--- config.mk ---
export PLATFORM = asap7
export DESIGN_NAME = ram_arbiter
export DESIGN_NICKNAME = d
export VERILOG_FILES = /design/src/rtl/ram_arbiter.sv
export SDC_FILE = /design/constraint.sdc
export NUM_CORES = 1
export LEC_CHECK = 0
export BUFFER_PORTS_ARGS = -buffer_cell BUFx4_ASAP7_75t_R
export CAP_MARGIN = 5
export CORE_MARGIN = 1
export CORE_UTILIZATION = 41
export CORNER = BC
export CTS_CLUSTER_DIAMETER = 10
export DETAILED_ROUTE_END_ITERATION = 6
export PLACE_DENSITY = 0.88
export SLEW_MARGIN = 20
export SYNTH_ARGS = -nofsm -noshare
export SYNTH_HDL_FRONTEND = slang
export SYNTH_SLANG_ARGS = --single-unit
--- constraint.sdc ---
# times in ps, capacitances in fF
create_clock -name gclk -period 431 [get_ports gclk]
set_input_delay 64.65 -clock gclk [delete_from_list [all_inputs] [get_ports gclk]]
set_output_delay 64.65 -clock gclk [all_outputs]
set_load 1 [all_outputs]
--- src/rtl/ram_arbiter.sv ---
// Two-requester arbiter time-sharing one synchronous RAM (registered 1-cycle read).
// Burst-limited round-robin ownership between fetch side (A) and load/store side (B).
module ram_arbiter #(
  parameter int WORD_WIDTH = 16,
  parameter int ADDR_WIDTH = 8,
  parameter int MAX_BURST  = 4,
  localparam int CNT_W     = $clog2(MAX_BURST + 1)
) (
  input  logic                  gclk,
  input  logic                  nreset,
  // Handshake: a transfer happens on a rising edge where req && ack; while
  // req && !ack the requester holds we/addr/wdata stable. Ack depends only on
  // req and registered state, and at most one ack is high per cycle.
  input  logic                  a_req,
  input  logic                  a_we,
  input  logic [ADDR_WIDTH-1:0] a_addr,
  input  logic [WORD_WIDTH-1:0] a_wdata,
  output logic                  a_ack,
  output logic                  a_rvalid,
  output logic [WORD_WIDTH-1:0] a_rdata,
  input  logic                  b_req,
  input  logic                  b_we,
  input  logic [ADDR_WIDTH-1:0] b_addr,
  input  logic [WORD_WIDTH-1:0] b_wdata,
  output logic                  b_ack,
  output logic                  b_rvalid,
  output logic [WORD_WIDTH-1:0] b_rdata,
  output logic [ADDR_WIDTH-1:0] ram_ReadAddr,
  output logic [ADDR_WIDTH-1:0] ram_WriteAddr,
  output logic [WORD_WIDTH-1:0] ram_WriteData,
  output logic                  ram_WriteEnable,
  input  logic [WORD_WIDTH-1:0] ram_ReadData,
  output logic [1:0]            dbg_owner,
  output logic                  dbg_last,
  output logic [CNT_W-1:0]      dbg_burst_cnt
);

  typedef enum logic [1:0] {IDLE = 2'd0, OWN_A = 2'd1, OWN_B = 2'd2} owner_t;
  typedef enum logic {SIDE_A = 1'b0, SIDE_B = 1'b1} side_t;

  localparam logic [CNT_W-1:0] MAX_C = CNT_W'(MAX_BURST);
  localparam logic [CNT_W-1:0] ONE_C = CNT_W'(1);

  owner_t            owner, owner_d;
  side_t             last, last_d;
  logic [CNT_W-1:0]  cnt, cnt_d;
  logic              grant_a, grant_b;

  always_ff @(posedge gclk or negedge nreset) begin
    if (!nreset) begin
      owner    <= IDLE;
      last     <= SIDE_B;
      cnt      <= '0;
      a_rvalid <= 1'b0;
      b_rvalid <= 1'b0;
    end else begin
      owner    <= owner_d;
      last     <= last_d;
      cnt      <= cnt_d;
      a_rvalid <= a_ack && !a_we;
      b_rvalid <= b_ack && !b_we;
    end
  end

  always_comb begin
    grant_a = 1'b0;
    grant_b = 1'b0;
    owner_d = owner;
    last_d  = last;
    cnt_d   = cnt;
    unique case (owner)
      IDLE: begin
        // Tie goes to the side that was not served last.
        if (a_req && (!b_req || last == SIDE_B)) begin
          grant_a = 1'b1;
          owner_d = OWN_A;
          cnt_d   = ONE_C;
        end else if (b_req) begin
          grant_b = 1'b1;
          owner_d = OWN_B;
          cnt_d   = ONE_C;
        end
      end
      OWN_A: begin
        if (a_req && (!b_req || cnt < MAX_C)) begin
          grant_a = 1'b1;
          if (cnt < MAX_C) cnt_d = cnt + ONE_C;
        end else if (b_req) begin
          grant_b = 1'b1;
          owner_d = OWN_B;
          cnt_d   = ONE_C;
          last_d  = SIDE_A;
        end else begin
          owner_d = IDLE;
          cnt_d   = '0;
          last_d  = SIDE_A;
        end
      end
      OWN_B: begin
        if (b_req && (!a_req || cnt < MAX_C)) begin
          grant_b = 1'b1;
          if (cnt < MAX_C) cnt_d = cnt + ONE_C;
        end else if (a_req) begin
          grant_a = 1'b1;
          owner_d = OWN_A;
          cnt_d   = ONE_C;
          last_d  = SIDE_B;
        end else begin
          owner_d = IDLE;
          cnt_d   = '0;
          last_d  = SIDE_B;
        end
      end
      default: owner_d = IDLE;
    endcase
  end

  // Gating with nreset keeps acks and writes quiet while reset is held.
  assign a_ack = grant_a && nreset;
  assign b_ack = grant_b && nreset;

  assign ram_ReadAddr    = b_ack ? b_addr : a_addr;
  assign ram_WriteAddr   = b_ack ? b_addr : a_addr;
  assign ram_WriteData   = b_ack ? b_wdata : a_wdata;
  assign ram_WriteEnable = (a_ack && a_we) || (b_ack && b_we);

  assign a_rdata = ram_ReadData;
  assign b_rdata = ram_ReadData;

  assign dbg_owner     = owner;
  assign dbg_last      = last;
  assign dbg_burst_cnt = cnt;

endmodule

==> impl_metrics.tcl, run 1 <==
set metrics [dict create \
    vdd_drop_max_mv 1.57 \
    fin_cells 267 \
    core-area_um2 42.7 \
    maxCapViolCount 0 \
    fin_nets 291 \
    finalCriticalPeriod_ps 317 \
    die_y_um 8.65 \
    cts.sink_count 8 \
    wl_per_cell_um 1.81 \
    finClkSkew_ps 1.75 \
    ys_seq_elements 8 \
    cts_tree "built" \
    synth_compound_area_frac 0.313 \
    grt_max_degree 38 \
    setup.worst_path.start_class "register" \
    syn2layout_area_growth_pct 41.6 \
    cts_root_buf "BUFx2" \
    synthCells 167 \
    path_class "reg -> out" \
    crit_start "dbg_owner[0]" \
    clock.fmax_ghz 3.16 \
    routed_wl_um 482 \
    yosys_warnings 1 \
    maxSlewHeadroom 0.740 \
    fin_setup_tns_ps 0 \
    drc 0 \
    clkTransAtPathRegs_ps 12 \
    worst_slew_pin_slew_ps 83.3 \
    ant_nets 0 \
    syn_area_per_cell_um2 0.108 \
    numPortBuffers 96 \
    die_x_um 8.65 \
    cts_buffer_depth 2 \
    drtPass1Iterations 2 \
    layout-drive-gt1-share 0.676 \
    outcome "finished clean" \
    cts_made_buffers 3 \
    cellPowerDensity_nw_per_um2 9100 \
    synth_xor_xnor_area_share 0.00886 \
    cts_post_setup_buffers_inserted 0 \
    io_pins 145 \
    synth_fa_ha_area_frac 0 \
    grt_util_all_layers 0.0775 \
    fin_crit_sh 0.735 \
    h-tree-depth 1 \
    nFillCells 209 \
    clk_latency_ps 28 \
    antennaDiodeCount 0 \
    post_cts_resized 0 \
    path_max_fanout 26 \
    finalHoldViolations 0 \
    ys_types 31 \
    setup_viol 0 \
    critPathSlowestCell "DFFASRHQNx1" \
    routed_via_density 6.53 \
    cp.required_ps 366 \
    gp_congestion 0.574 \
    r2r-start "dbg_owner[0]" \
    synth_comb_area_leader "compound AO/OA/AOI/OAI gates" \
    yosysSeqAreaShare 0.167 \
    cts_hold_buffers 0 \
    power_mw 0.233 \
    leakage_nw 15.5 \
    drt_iter0_drc 84 \
    die-area_um2 74.7 \
    path_cells "OR2x2 > NAND3x1 > AO31x2 > AO32x1 > BUFx4" \
    drv_slew 0 \
    dp_hpwl_um 396 \
    ff_latch_area_um2 3.03 \
    max_stage_delay_ps 74 \
    num_rows 24 \
    hold_class "in -> async" \
    synthSimpleGateAreaFrac 0.246 \
    rsz0062_at_grt "no" \
    multi_input_area_um2 10.3 \
    synth_area_um2 18.1 \
    start_util 0.424 \
    grt_pass1_vias 1634 \
    cp_data_arrival_time_ps 252 \
    dp_cells 264 \
    routed-via-count 1743 \
    grt_pass1_wl_um 750 \
    endpoint_kind "primary output" \
    grt.overflow.total 0 \
]
final timing paths:
check	end	slack (ps)	depth (start not counted)
min in group gclk	b_rvalid	49	2
max	ram_ReadAddr[1]	114	5
max reg2reg	b_rvalid	237	4
min reg2reg	dbg_burst_cnt[2]	49	2
min	dbg_burst_cnt[0]	42	1
max in group asynchronous	dbg_last	351	1
per-stage QoR:
stage                      util  worst slack [ps]  hold slack [ps]  area (um2)
after floorplan               -               191             38.9        18.4
after global placement    0.596               149             48.5        25.4
after global routing      0.601               106             42.3        25.6
final                     0.601               114             41.9        25.6
after CTS                 0.601               116             45.3        25.6
after detailed placement  0.596               149             48.5        25.4
critical path: cells and delay by family (launching register included):
kind                   cells  cell delay (ps)
AND/OR/NAND/NOR            2               52
buffers and inverters      1               19
flip-flops                 1               74
AO/OA/AOI/OAI              2               73
logic make-up after synthesis:
logic type,count (synthesis)
buffers and inverters,65
and+or+nand+nor,47
AOI/OAI and AO/OA,45
DFF,8
xor gates and xnor gates,1
other,1
Yosys cell counts:
cell type,number,area share
AO33x2,1,0.0081
OA211x2,2,0.013
OA222x2,1,0.0097
NAND3x2,1,0.016
AND2x2,30,0.14
BUFx3,2,0.0097
OA21x2,1,0.0056
AND3x1,1,0.0048
OAI21x1,2,0.013
AO211x2,1,0.013
INVx2,3,0.0097
BUFx2,49,0.20
BUFx6f,3,0.024
OR2x2,3,0.014
INVx1,7,0.017
AND2x4,1,0.0081
NOR2x1,1,0.0048
NAND3x1,1,0.0089
AO32x1,26,0.17
AO31x2,2,0.026
AO221x1,1,0.0081
OA22x2,1,0.0081
DFFASRHQNx1,8,0.17
OR3x1,3,0.014
XNOR2x2,1,0.0089
AO21x1,3,0.014
INVx4,1,0.0048
NAND2x1,6,0.029
AO22x1,2,0.014
TIEHIx1,1,0.0024
AOI21x1,2,0.013
state kept, by name, summed over array words and instances, names as in the netlist:
register / cells
a_rvalid: 1
b_rvalid: 1
dbg_burst_cnt: 3
dbg_last: 1
dbg_owner: 2
routing by layer:
metal,vias to the layer above,wire length [um],GRT usage
M1,649,-,-
M3,151,196,0.131
M4,72,102,0.0876
M5,15,27,0.0234
M6,0,1,0.00531
M2,856,154,0.140
M7,-,0,0
layout by cell type, fill, tap and decap left out, types with 2 or more instances in the layout:
cell type | netlist | routed
BUFx2 | 49 | 3
OR2x2 | 3 | 3
AND2x2 | 30 | 30
AO21x1 | 3 | 3
AO22x1 | 2 | 2
OAI21x1 | 2 | 2
DFFASRHQNx1 | 8 | 8
AOI21x1 | 2 | 2
INVx2 | 3 | 3
AO31x2 | 2 | 2
INVx1 | 7 | 7
NAND2x1 | 6 | 6
BUFx4 | 0 | 96
AO32x1 | 26 | 26
OR3x1 | 3 | 3
TIEHIx1 | 1 | 8
OA211x2 | 2 | 2
power breakdown:
part | leakage [nW] | switching, mW | total, mW | internal, mW
Clock | 0.130 | 0.00966 | 0.0190 | 0.00934
Sequential | 0.895 | 0.0153 | 0.0499 | 0.0345
Combinational | 14.5 | 0.0657 | 0.164 | 0.0987
final cells by class:
cell class,instances,share of cell area
Inverter,11,0.0222
Multi-Input combinational cell,93,0.401
Clock buffer,3,0.00853
Sequential cell,8,0.118
Tap cell,48,0.0546
Timing Repair Buffer,96,0.382
Tie cell,8,0.0136
Note: power is estimated with default switching activity, not from simulation.
==> run 2: changes to the inputs <==
ABC_AREA = 1   (was not set)
PLACE_DENSITY = 0.82   (was 0.88)
clock period = 311 ps   (was 431 ps; I/O delays follow)
==> run 2 against run 1 <==
Effect of this change: core utilization decreased by 0.93 points; final cell count increased by 13%; cell area up 18%; worst setup slack got worse by 100 ps; routed wire length is 6.4% lower; combinational power grew to 2.5 times the previous value; sequential share of layout area decreased by 1.8 points; area after synthesis increased by 22%; clock-buffer cell count unchanged; non-clock buffer count up 4; largest power group unchanged.
==> impl_metrics.tcl, run 2 <==
set metrics [dict create \
    synth_area_um2 22.2 \
    core-area_um2 51.2 \
    grt_pass1_wl_um 751 \
    drt_iter0_drc 11 \
    grt_pass1_vias 1797 \
    swShare 0.457 \
    routed_via_density 5.50 \
    power_mw 0.516 \
    nFillCells 298 \
    hold_class "in -> async" \
    endpoint_kind "primary output" \
    r2r-start "dbg_burst_cnt[2]" \
    dpl_cell_area_um2 30.0 \
    routed_wl_um 451 \
    leakage_nw 19.8 \
    path_max_fanout 27 \
    yosys_warnings 1 \
    vdd_drop_max_mv 3.48 \
    grt_max_degree 28 \
    cts_hold_buffers 0 \
    setup_viol 0 \
    die_x_um 9.35 \
    ys_seq_elements 8 \
    cts.sink_count 8 \
    clkTransAtPathRegs_ps 11 \
    p_int_mw 0.280 \
    stdcell_area_um2 30.3 \
    setup.worst_path.start_class "register" \
    final_common_cell "BUFx4" \
    grt.overflow.total 0 \
    routed-via-count 1665 \
    reg2reg_depth 7 \
    layout-drive-gt1-share 0.618 \
    fin_setup_tns_ps 0 \
    cts_tree "built" \
    syn2layout_area_growth_pct 36.6 \
    drc 0 \
    crit_end "ram_ReadAddr[7]" \
    wl_m2_um 124 \
    reg2reg_to "b_rvalid" \
    dp_hpwl_um 411 \
    wl_per_cell_um 1.49 \
    cts_buffer_depth 2 \
    cts_root_buf "BUFx2" \
    synth_top_area_share 0.243 \
    synthFlopType "DFFASRHQNx1" \
    fin_nets 323 \
    largest_reg_flops 3 \
    cts_post_setup_buffers_inserted 0 \
    synth_common_cells "BUFx2 (42), NAND2x2 (37), OAI21x1 (27)" \
    grt_util_all_layers 0.0651 \
    finalCriticalPeriod_ps 299 \
    numPortBuffers 96 \
    synth_top_area_cell "NAND2x2" \
    gp_congestion 0.540 \
    cts_made_buffers 3 \
    path_class "reg -> out" \
    clock.fmax_ghz 3.35 \
    h-tree-depth 1 \
    syn_area_per_cell_um2 0.116 \
    p_sw_mw 0.235 \
    fin_cells 303 \
    final_cell_mix "BUFx4 (96), NAND2x2 (37), OAI21x1 (27)" \
    drv_slew 0 \
    cp_data_arrival_time_ps 252 \
    ff_latch_area_um2 3.03 \
    synth-async-reset-ratio 1.00 \
    yosysMostFrequentCell "BUFx2" \
    wl_m3_um 199 \
    clock_power_share 0.048 \
    ys_types 27 \
    die-area_um2 87.5 \
    rsz0062_at_grt "no" \
    fin_crit_sh 0.961 \
    clk_latency_ps 27 \
    finClkSkew_ps 1.30 \
    antennaDiodeCount 0 \
    cp.required_ps 264 \
    num_rows 26 \
    drtPass1Iterations 3 \
    worst_slew_pin_slew_ps 75.9 \
    m4_length_um 69 \
    synthCells 191 \
    outcome "finished clean" \
    dp_cells 300 \
    io_pins 145 \
    combPwrFrac 0.807 \
    maxCapViolCount 0 \
    maxSlewHeadroom 0.763 \
    multi_input_area_um2 13.9 \
    p_seq_frac 0.145 \
    post_cts_resized 0 \
    yosysSeqAreaShare 0.137 \
    start_util 0.433 \
    die_y_um 9.35 \
    yosys-top-cells-area "NAND2x2 (24%), OAI21x1 (14%), BUFx2 (14%), DFFASRHQNx1 (14%), NAND2x1 (9.1%)" \
    ant_nets 0 \
    crit_start "dbg_owner[1]" \
    finalHoldViolations 0 \
    reg2reg_slack_ps 113 \
    cellPowerDensity_nw_per_um2 17000 \
]
==> run 2: cell count changes in the layout (fill, tap and decap cells not counted), moves of 5 or more <==
cell	before	now
AND2x2	30	1
NAND2x2	0	37
OAI21x1	2	27
AO32x1	26	0
NOR2x1	1	7
NAND2x1	6	23
INVx1	7	12
==> run 2: worst max-delay path, cell delays in order (launching register included) <==
cell         delay (ps)
DFFASRHQNx1          66
NAND2x2              24
AOI211x1             22
INVx2                12
AOI21x1              10
BUFx6f               29
NAND2x1              19
NAND2x1              10
BUFx4                20
==> run 2: how the worst min path moves through the flow <==
stage | start | depth (start not counted) | slack [ps] | endpoint
after floorplan | nreset | 0 | 21 | dbg_last
after global placement | nreset | 1 | 53 | dbg_last
after detailed placement | nreset | 1 | 52 | dbg_last
after CTS | nreset | 1 | 18 | a_rvalid
after global routing | nreset | 1 | 16 | dbg_burst_cnt[1]
final | nreset | 1 | 18 | dbg_burst_cnt[1]
==> run 2: layout make-up <==
type | count | area share
sequential | 8 | 0.100
timing repair buffer | 100 | 0.341
clock buffer | 3 | 0.00723
inverter | 18 | 0.0318
tap | 52 | 0.0501
multi-input combinational | 114 | 0.458
tie | 8 | 0.0116
==> run 2: power by group through the flow <==
stage	sequential (mW)	clock, mW	combinational, mW
after floorplan	0.0679	0	0.304
after CTS	0.0751	0.0258	0.421
after detailed placement	0.0759	0	0.421
after global routing	0.0760	0.0272	0.436
after global placement	0.0752	0	0.419
final	0.0748	0.0250	0.416
==> run 2: logic make-up after synthesis <==
kind of cell	share of synthesized area
DFF	0.137
other	0.00197
and+or+nand+nor	0.417
buffers and inverters	0.236
AOI/OAI and AO/OA	0.194
xor gates and xnor gates	0.0145
==> run 2: metal layers <==
layer  GRT usage  part of all wire  vias to the layer above
M1             -                 -                      658
M2         0.107              0.27                      769
M3         0.122              0.44                      132
M4        0.0483              0.15                       86
M5        0.0426              0.12                       20
M6       0.00527            0.0067                        0
M7             0                 0                        -
==> run 2: through the flow <==
stage / util / hold slack, ps / setup slack (ps)
2_1_floorplan: - / 20.9 / 72.0
3_3_place_gp: 0.587 / 52.7 / 47.2
3_5_place_dp: 0.587 / 52.5 / 45.4
4_1_cts: 0.591 / 17.5 / 14.7
5_1_grt: 0.591 / 16.1 / 3.41
6_report: 0.591 / 17.7 / 12.1
==> run 3: changes to the inputs <==
GPL_TIMING_DRIVEN = 0   (was not set)
==> run 3 against run 2 <==
Effect of this change: die area unchanged; final cell count increased by 25%; register-to-register slack about the same; global-route usage increased by 1.3 points; sequential share of layout area decreased by 1.8 points; clock-buffer cell count unchanged; maximum frequency about the same; clock skew decreased by 0.12 ps.
==> impl_metrics.tcl, run 3 (synthesized netlist as in run 2, its figures left out) <==
set metrics [dict create \
    cts_buffer_depth 2 \
    die_x_um 9.35 \
    cts_tree "built" \
    path_cells "OAI21x1 > NOR2x2 > NOR2x1 > AOI21x1 > BUFx6f > BUFx12f > NAND2x2 > NAND2x2 > BUFx2 > BUFx4" \
    maxCapViolCount 0 \
    largest_reg_flops 3 \
    critPathBufInv 4 \
    setup_viol 0 \
    dpl_cell_area_um2 36.8 \
    max_stage_delay_ps 61 \
    drt_iter0_drc 6 \
    path_class "reg -> out" \
    clock.fmax_ghz 3.35 \
    crit_start "dbg_burst_cnt[2]" \
    routed-via-count 1979 \
    antennaDiodeCount 0 \
    syn2layout_area_growth_pct 67.2 \
    grt_util_all_layers 0.0779 \
    grt_busiest_layer "M3" \
    final_cell_mix "BUFx4 (126), BUFx2 (45), NAND2x2 (37)" \
    setup.worst_path.start_class "register" \
    cp_data_arrival_time_ps 252 \
    nFillCells 306 \
    numPortBuffers 126 \
    finalCriticalPeriod_ps 299 \
    utilization 0.724 \
    io_pins 145 \
    hold_class "in -> async" \
    die_y_um 9.35 \
    reg2reg_depth 8 \
    path_max_fanout 10 \
    cp.required_ps 264 \
    fin_nets 399 \
    maxSlewHeadroom 0.839 \
    cpLargestDelayFamily "buffers and inverters" \
    finalHoldWorstSlack_ps 18.6 \
    fin_crit_sh 0.961 \
    clk_latency_ps 27 \
    drc 0 \
    final_common_cell "BUFx4" \
    crit_end "ram_WriteAddr[5]" \
    use_m2 0.127 \
    rsz0062_at_grt "no" \
    cts.sink_count 8 \
    fin_setup_tns_ps 0 \
    stdcell_area_um2 37.1 \
    die-area_um2 87.5 \
    vdd_drop_max_mv 3.62 \
    m3_usage 0.134 \
    outcome "finished clean" \
    grt.overflow.total 0 \
    post_cts_resized 0 \
    finClkSkew_ps 1.18 \
    crit_cells 10 \
    h-tree-depth 1 \
    grt_pass1_vias 2139 \
    reg2reg_to "b_rvalid" \
    gp_congestion 0.540 \
    endpoint_kind "primary output" \
    core-area_um2 51.2 \
    grt_pass1_wl_um 892 \
    grt_max_degree 11 \
    grt_use_m4 0.0600 \
    cts_made_buffers 3 \
    start_util 0.433 \
    routed_via_density 5.22 \
    drv_slew 0 \
    num_rows 26 \
    worst_slew_pin_slew_ps 51.6 \
    finalHoldViolations 0 \
    cts_root_buf "BUFx2" \
    layout-drive-gt1-share 0.706 \
    path_common_cell "NAND2x2" \
    dp_hpwl_um 523 \
    cts_hold_buffers 0 \
    clkTransAtPathRegs_ps 10 \
    cts_post_setup_buffers_inserted 0 \
    ant_nets 0 \
    r2r-start "dbg_burst_cnt[2]" \
    cellPowerDensity_nw_per_um2 15100 \
    leakage_nw 24.6 \
    critPathSlowestCell "DFFASRHQNx1" \
    routed_wl_um 552 \
    drtPass1Iterations 2 \
    power_mw 0.561 \
    wl_per_cell_um 1.46 \
    reg2reg_slack_ps 113 \
]
[run 3: cell types whose count changed in the layout (fill, tap and decap cells not counted)]
cell and delta:
BUFx12f +2, BUFx3 +2, BUFx4f +1, BUFx6f -1
BUFx2 +42, BUFx4 +30
[run 3: layer usage]
layer  up-vias  wire length [um]  part of all wire
M5           0                81              0.15
M6           0                 0                 0
M3         167               230              0.42
M2         912               149              0.27
M7           -                 0                 0
M4          90                91              0.16
M1         810                 -                 -
[run 3: power by group]
part	internal [mW]	total, mW	switching [mW]
logic	0.248	0.469	0.221
clock network	0.0129	0.0244	0.0116
registers	0.0544	0.0679	0.0135
total	0.315	0.561	0.246
[run 3: how the worst min path moves through the flow]
stage                      start               end
final                     nreset  dbg_burst_cnt[1]
after global placement    nreset          dbg_last
after floorplan           nreset          dbg_last
after CTS                 nreset          a_rvalid
after detailed placement  nreset          dbg_last
after global routing      nreset  dbg_burst_cnt[1]
[run 3: worst register-to-register path: stages (launching register included)]
cell and delay, ps:
DFFASRHQNx1 61, INVx3 15, AOI21x1 12, NOR2x1 18
NOR2x1 12, AOI21x1 11, BUFx6f 19, BUFx12f 21
AND2x4 16
[run 3: final cells by class]
| cell class | instances | area, um2 | area share |
|---|---|---|---|
| Clock buffer | 3 | 0.219 | 0.00590 |
| Multi-Input combinational cell | 114 | 13.9 | 0.374 |
| Sequential cell | 8 | 3.03 | 0.0818 |
| Buffer | 50 | 4.26 | 0.115 |
| Inverter | 18 | 0.962 | 0.0260 |
| Tap cell | 52 | 1.52 | 0.0409 |
| Tie cell | 8 | 0.350 | 0.00944 |
| Timing Repair Buffer | 126 | 12.9 | 0.347 |
[run 3: metrics by stage]
step | setup WS (ps) | instances
floorplan | 72.0 | 198
detailed placement | 44.9 | 376
finish | 12.2 | 379
CTS | 14.5 | 379
global route | 2.50 | 379
global placement | 45.4 | 376
